==> src/rtl/switch_pkg.sv <==
// Shared definitions for the switch debounce bank: mode encodings and
// the sizing helper for the per-channel stability counter.
package switch_pkg;

    typedef enum logic [1:0] {
        MODE_PASS   = 2'b00,
        MODE_INVERT = 2'b01,
        MODE_HOLD   = 2'b10,
        MODE_TOGGLE = 2'b11
    } mode_e;

    // Counter must represent 0 .. DB_CYC-1 plus headroom up to DB_CYC.
    function automatic int cnt_width(input int db_cyc);
        return $clog2(db_cyc + 1);
    endfunction

endpackage

==> src/rtl/debounce_cell.sv <==
// One switch channel: two-flop synchronizer followed by a stability counter
// that only lets the debounced level move after DB_CYC consecutive disagreements.
module debounce_cell
    import switch_pkg::*;
#(
    parameter int DB_CYC = 4
) (
    input  logic clk,
    input  logic rst,
    input  logic raw,
    output logic db
);

    localparam int CW = cnt_width(DB_CYC);
    localparam logic [CW-1:0] CNT_LAST = CW'(DB_CYC - 1);

    logic          sync1;
    logic          sync2;
    logic [CW-1:0] cnt;

    always_ff @(posedge clk) begin
        if (rst) begin
            sync1 <= 1'b0;
            sync2 <= 1'b0;
            db    <= 1'b0;
            cnt   <= '0;
        end else begin
            sync1 <= raw;
            sync2 <= sync1;
            if (sync2 == db) begin
                cnt <= '0;
            end else if (cnt == CNT_LAST) begin
                db  <= sync2;
                cnt <= '0;
            end else begin
                cnt <= cnt + CW'(1);
            end
        end
    end

endmodule

==> src/rtl/switch_debounce_bank.sv <==
// Bank of N debounced switches with a mode-selected output conditioner
// (pass, invert, hold, toggle-on-press) and a registered change pulse.
module switch_debounce_bank
    import switch_pkg::*;
#(
    parameter int N      = 8,
    parameter int OUT_W  = 10,
    parameter int DB_CYC = 4
) (
    input  logic             clk,
    input  logic             rst,
    input  logic [N-1:0]     sw_in,
    input  logic [1:0]       mode,
    output logic [OUT_W-1:0] x,
    output logic             changed
);

    logic [N-1:0] db;
    logic [N-1:0] db_q;
    logic [N-1:0] rise;
    logic [N-1:0] x_low;
    logic [N-1:0] x_nxt;
    logic         pend;
    mode_e        mode_s;

    for (genvar i = 0; i < N; i++) begin : g_cell
        debounce_cell #(
            .DB_CYC(DB_CYC)
        ) u_cell (
            .clk(clk),
            .rst(rst),
            .raw(sw_in[i]),
            .db (db[i])
        );
    end

    assign mode_s = mode_e'(mode);
    assign rise   = db & ~db_q;

    always_comb begin
        x_nxt = x_low;
        case (mode_s)
            MODE_PASS:   x_nxt = db;
            MODE_INVERT: x_nxt = ~db;
            MODE_HOLD:   x_nxt = x_low;
            MODE_TOGGLE: x_nxt = x_low ^ rise;
        endcase
    end

    // pend marks the edge where x took a new value; changed follows one cycle later.
    always_ff @(posedge clk) begin
        if (rst) begin
            x_low   <= '0;
            db_q    <= '0;
            pend    <= 1'b0;
            changed <= 1'b0;
        end else begin
            x_low   <= x_nxt;
            db_q    <= db;
            pend    <= (x_nxt != x_low);
            changed <= pend;
        end
    end

    if (OUT_W > N) begin : g_pad
        assign x = {{(OUT_W - N){1'b0}}, x_low};
    end else begin : g_nopad
        assign x = x_low;
    end

endmodule

==> config.mk <==
export PLATFORM = asap7
export DESIGN_NAME = switch_debounce_bank
export DESIGN_NICKNAME = d
export VERILOG_FILES = /design/src/rtl/switch_pkg.sv /design/src/rtl/debounce_cell.sv /design/src/rtl/switch_debounce_bank.sv
export SDC_FILE = /design/constraint.sdc
export NUM_CORES = 1
export LEC_CHECK = 0
export BUFFER_PORTS_ARGS = -buffer_cell BUFx2_ASAP7_75t_R
export CORE_MARGIN = 1.5
export CORE_UTILIZATION = 32
export CORNER = TC
export DETAILED_ROUTE_END_ITERATION = 16
export PLACE_DENSITY = 0.51
export SLEW_MARGIN = 15
export SYNTH_ARGS = -nofsm -noshare
export SYNTH_HDL_FRONTEND = slang
export SYNTH_HIERARCHICAL = 1
export SYNTH_MINIMUM_KEEP_SIZE = 0
export SYNTH_SLANG_ARGS = --single-unit
==> constraint.sdc <==
# times in ps, capacitances in fF
create_clock -name clk -period 220 [get_ports clk]
set_clock_uncertainty 15 [all_clocks]
set_input_delay 33 -clock clk [delete_from_list [all_inputs] [get_ports clk]]
set_output_delay 33 -clock clk [all_outputs]
set_load 2 [all_outputs]
## Word level (Yosys, flattened, before mapping)

Cells that the tools add are included.

| word-level totals | value |
|---|---|
| memories | 0 |
| bits of input ports | 12 |
| memory bits (writable) | 0 |
| flip-flop bits (word level) | 66 |
| memory bits (read-only) | 0 |
| bits in latches | 0 |
| word-level logic and storage cells | 94 |
| output and inout port bits | 11 |

| operators by class | value |
|---|---|
| shift operators | 0 |
| bitwise operators | 12 |
| $mul | 0 |
| divide/modulo/power cells | 0 |
| equality and inequality tests | 20 |
| magnitude comparators | 0 |
| mux-type cells | 1 |
| add/sub/neg operators | 8 |
| reduce and logical (&&, ||, !) cells | 17 |

Operators by type and width:

| cell | number |
|---|---|
| one-hot mux 8 bit (4 select lines) | 1 |
| adder 3 x 1 -> 3 bit, second input constant | 8 |
| == test 3 x 2 -> 1 bit, second input constant | 8 |
| OR reduction 3 bit | 8 |
| NOT 8 bit | 2 |
| AND reduction 2 bit | 8 |
| bitwise AND 8 bit | 1 |
| == test 1 bit | 8 |
| != test 8 bit | 1 |
| NOT 1 bit | 8 |
| XOR 8 bit | 1 |
| == test 2 bit, second input constant | 2 |
| == test 2 x 1 -> 1 bit, second input constant | 1 |
| logical NOT 2 bit | 1 |

## Longest topological paths before layout

| depth | value |
|---|---|
| depth in word-level cells | 5 |
| depth in mapped cells | 7 |
| depth with buffers taken out | 6 |

## Cells and area by module

The synthesis kept the hierarchy.

Modules (own cells, without submodules):

| module | cells each | area an instance (sq um) | instances | sequential area each (sq um) |
|---|---|---|---|---|
| debounce_cell | 22 | 3.222 | 8 | 1.750 |
| switch_debounce_bank | 123 | 15.601 | 1 | 5.249 |

## Worst setup path before layout

Ideal clock, no wire load.

| timing | value |
|---|---|
| path type | register to register |
| from | register g_cell[7].u_cell.db |
| to | register pend |
| setup time | 5.7 ps |
| data required time | 199.3 ps |
| buffers on the path | 0 |
| period minus slack after synthesis | 247.5 ps |
| cell stages (with the launch flop) | 7 |
| slack | -27.5 ps |
| data arrival time | 226.8 ps |
| cell sequence | DFFHQNx1 -> INVx2 -> XOR2x2 -> OR3x1 -> OA211x2 -> OR4x1 -> OA21x2 |

| between the ends | value |
|---|---|
| word-level cells in the longest chain between the ends | 4 |
| elaborated cells between the ends (all ways) | 5 |
| classes of those cells | 1 x eq/ne; 1 x mux; 3 x bitwise |

Ends and longest elaborated chain:

| element | RTL line | RTL |
|---|---|---|
| start: declaration | debounce_cell.sv:11 | `output logic db` |
| start signal: assignment | debounce_cell.sv:33 | `db <= sync2;` |
| bitwise AND 8 bit | switch_debounce_bank.sv:38 | `assign rise = db & ~db_q;` |
| XOR 8 bit | switch_debounce_bank.sv:46 | `MODE_TOGGLE: x_nxt = x_low ^ rise;` |
| one-hot mux 8 bit (4 select lines) * | switch_debounce_bank.sv:42 | `case (mode_s)` |
| != test 8 bit * | switch_debounce_bank.sv:60 | `pend <= (x_nxt != x_low);` |
| end signal: assignment | switch_debounce_bank.sv:60 |  |
| end: declaration | switch_debounce_bank.sv:23 | `logic pend;` |

Mark *: on every way between the ends. The rest lies on a longest branch, timed or not.
A chain may end at the register's enable or synchronous reset.

## Worst setup path after layout

| timing | value |
|---|---|
| from | register g_cell[2].u_cell.db |
| to | register pend |

| between the ends | value |
|---|---|
| word-level cells in the longest chain between the ends | 4 |
| elaborated cells between the ends (all ways) | 5 |
| classes of those cells | 1 x eq/ne; 1 x mux; 3 x bitwise |

Ends and longest elaborated chain:

| element | RTL line |
|---|---|
| start: declaration | debounce_cell.sv:11 |
| start signal: assignment | debounce_cell.sv:33 |
| bitwise AND 8 bit | switch_debounce_bank.sv:38 |
| XOR 8 bit | switch_debounce_bank.sv:46 |
| one-hot mux 8 bit (4 select lines) * | switch_debounce_bank.sv:42 |
| != test 8 bit * | switch_debounce_bank.sv:60 |

Marked as above.

==> impl_metrics.json <==
{
  "wl_um": 609,
  "root_buffer": "BUFx4",
  "initial_utilization_pct": 33.0,
  "synth_cell_types": 24,
  "numClockSinks": 66,
  "fin_crit_ps": 242,
  "cts_made_buffers": 9,
  "switchingPower_uw": 159,
  "timing.final.crit_share_pct": 110,
  "ant_nets": 0,
  "rows": 41,
  "drtPass1Iterations": 3,
  "leakagePower_nw": 46.1,
  "nets": 388,
  "synth.area.top_cells": "DFFHQNx1, XOR2x1, AND3x1",
  "required_ps": 267,
  "hpwl_um": 451,
  "cp-endpoint": "pend",
  "reg2reg_slack_ps": -22,
  "layoutNonFillerInstCount": 462,
  "ys_ff_latch": 66,
  "maxCapViolCount": 0,
  "die_h_um": 14.4,
  "m4_length_um": 43,
  "endpoint_kind": "flop",
  "seqPwrFrac_pct": 53.4,
  "clk_latency_ps": 62,
  "ios": 23,
  "viasPerCell": 5.36,
  "cp_data_arrival_time_ps": 289,
  "die_x_um": 14.4,
  "status": "finished, violations left",
  "fmax_mhz": 4130,
  "wl_per_cell_um": 1.32,
  "crit_type": "flop to flop",
  "grt_pass1_vias": 2423,
  "syn-cell-area_um2": 41.4,
  "detail_route.iter0.violations": 53,
  "num_vias": 2477,
  "startpoint_type": "flop",
  "multi_input_area_um2": 18.9,
  "whs_path_depth": 3,
  "core_area_um2": 126,
  "p_int_uw": 532,
  "final_common_cell": "DFFHQNx1",
  "cts_tree": "done",
  "cts_max_level": 3,
  "reg2reg_depth": 6,
  "grt_pass1_wl_um": 1020,
  "combPwrFrac_pct": 10.5,
  "vdd_drop_max_uv": 3420,
  "swShare_pct": 23.0,
  "stdcell_area_um2": 50.8,
  "dr_wl_m3_um": 269,
  "max_slew_margin_pct": 81.0,
  "cp_max_fo": 4,
  "nFillCells": 633,
  "syn_area_per_cell_um2": 0.138,
  "hold_path_class": "input port to flop",
  "finalPower_uw": 692,
  "grt_overflow": 0,
  "gp_congestion": 0.506,
  "hold_viol": 0,
  "layout-drive-gt1-share_pct": 44.7,
  "tightest_slew_ps": 60.8,
  "placed_area_um2": 46.8,
  "p_per_area_nw_per_um2": 13600,
  "worstReg2RegStart": "g_cell[2].u_cell/db",
  "grt_start_max_net_pins": 16,
  "violations": "negative setup slack",
  "io_buffers": 20,
  "yosysTopAreaCell": "DFFHQNx1",
  "drt-m2-wl_um": 274,
  "area_growth_pct": 22.7,
  "ys_seq_area_share_pct": 46.5,
  "rsz0062_at_grt": "true",
  "track_usage_pct": 3.87,
  "crit_start": "g_cell[2].u_cell/db",
  "drc": 0,
  "worst_slack_ps": -22.1,
  "clk_pin_slew_ps": 21,
  "setup-violations-final": 2,
  "slew_violations": 0,
  "clockBufferDepth": 2,
  "clock_power_share_pct": 36.1,
  "yosys_warnings": 40,
  "dp_cells": 421,
  "final_cell_mix": "DFFHQNx1, BUFx2, INVx1, BUFx3, AND3x1",
  "diodes": 0,
  "regArea_um2": 19.2,
  "synthCells": 299,
  "fp.dieArea_um2": 207,
  "netlist.area_leader.share_pct": 46.5,
  "r2r-end": "pend"
}
==> cells in the mapped netlist <==
master and n:
XOR2x1 16, DFFHQNx1 66, OA211x2 10, OR4x1 9
BUFx12f 2, AND3x1 25, TIELOx1 1, AND2x2 17
OA21x2 2, XNOR2x1 2, OR2x2 8, OR3x1 10
XNOR2x2 4, INVx1 42, NAND2x1 13, AO21x1 11
BUFx2 5, AND4x2 8, NOR2x1 17, XOR2x2 10
AO22x1 3, AOI21x1 2, INVx2 8, AND3x2 8
==> worst max-delay path: stages, from the launching register on <==
cell	delay, ps
DFFHQNx1	59
INVx2	15
XOR2x2	36
XNOR2x2	35
AO21x1	20
OR4x1	37
OA21x2	24
==> state kept, by name (all words and copies together), names as in the netlist <==
signal / flops
g_cell.u_cell/sync1: 8
pend: 1
changed: 1
g_cell.u_cell/sync2: 8
g_cell.u_cell/db: 8
db_q: 8
x_low: 8
g_cell.u_cell/cnt: 24
==> power groups by stage <==
stage / clock network, mW / logic, mW / registers, mW
after floorplan: 0 / 0.0494 / 0.383
after global placement: 0 / 0.0628 / 0.383
after detailed placement: 0 / 0.0631 / 0.383
after CTS: 0.255 / 0.0696 / 0.369
after global routing: 0.267 / 0.0770 / 0.370
final: 0.249 / 0.0728 / 0.369
==> cell type report <==
| cell class | count | area share (%) |
|---|---|---|
| sequential | 66 | 37.9 |
| multi-input combinational | 175 | 37.2 |
| timing repair buffer | 72 | 11.9 |
| inverter | 50 | 4.77 |
| tap | 82 | 4.71 |
| clock buffer | 14 | 3.13 |
| tie | 2 | 0.172 |
| clock inverter | 1 | 0.144 |
==> routing by layer <==
metal / track usage (%) / part of all wire [%] / up-vias
M7: 0 / 0 / -
M5: 1.81 / 3.4 / 0
M2: 8.07 / 45 / 1296
M1: - / - / 1080
M4: 2.33 / 7.1 / 21
M6: 0 / 0 / 0
M3: 6.97 / 44 / 80
==> cells by family (layout without fill, tap and decap cells) <==
family / Yosys count / after routing / share of synthesized area (%)
AND/OR/NAND/NOR: 115 / 115 / 25.5
flip-flops: 66 / 66 / 46.5
buffers and inverters: 57 / 137 / 7.72
XOR/XNOR: 32 / 32 / 13.0
AO/OA/AOI/OAI: 28 / 28 / 7.15
other: 1 / 2 / 0.106
==> worst min-delay path by stage <==
stage	slack, ps	end	startpoint
4_1_cts	2	g_cell[3].u_cell/sync2	rst
6_report	0.8	g_cell[3].u_cell/sync2	rst
3_5_place_dp	34	g_cell[1].u_cell/sync2	g_cell[1].u_cell/sync1
5_1_grt	0.0002	g_cell[2].u_cell/sync1	sw_in[2]
2_1_floorplan	13	changed	rst
3_3_place_gp	33	g_cell[1].u_cell/sync2	g_cell[1].u_cell/sync1
==> repair_timing <==
item	4_1_cts	5_1_grt
setup endpoints to repair	8	11
hold buffers	17	0
hold endpoints to repair	12	0
resized for setup	6	6
pin swaps	1	0
setup buffers	3	6
==> per-stage QoR <==
step	util [%]	hold WS, ps	TNS [ps]	worst slack (ps)
after global placement	37.3	33.2	-28.2	-20.6
after floorplan	-	13.5	-27.5	-27.5
after detailed placement	37.3	33.9	-33.3	-22.4
final	40.4	0.827	-34.7	-22.1
after global routing	40.4	0.000229	-55.3	-28.7
after CTS	39.9	2.47	-35.6	-22.1
Note: power is estimated with default switching activity, not from simulation.
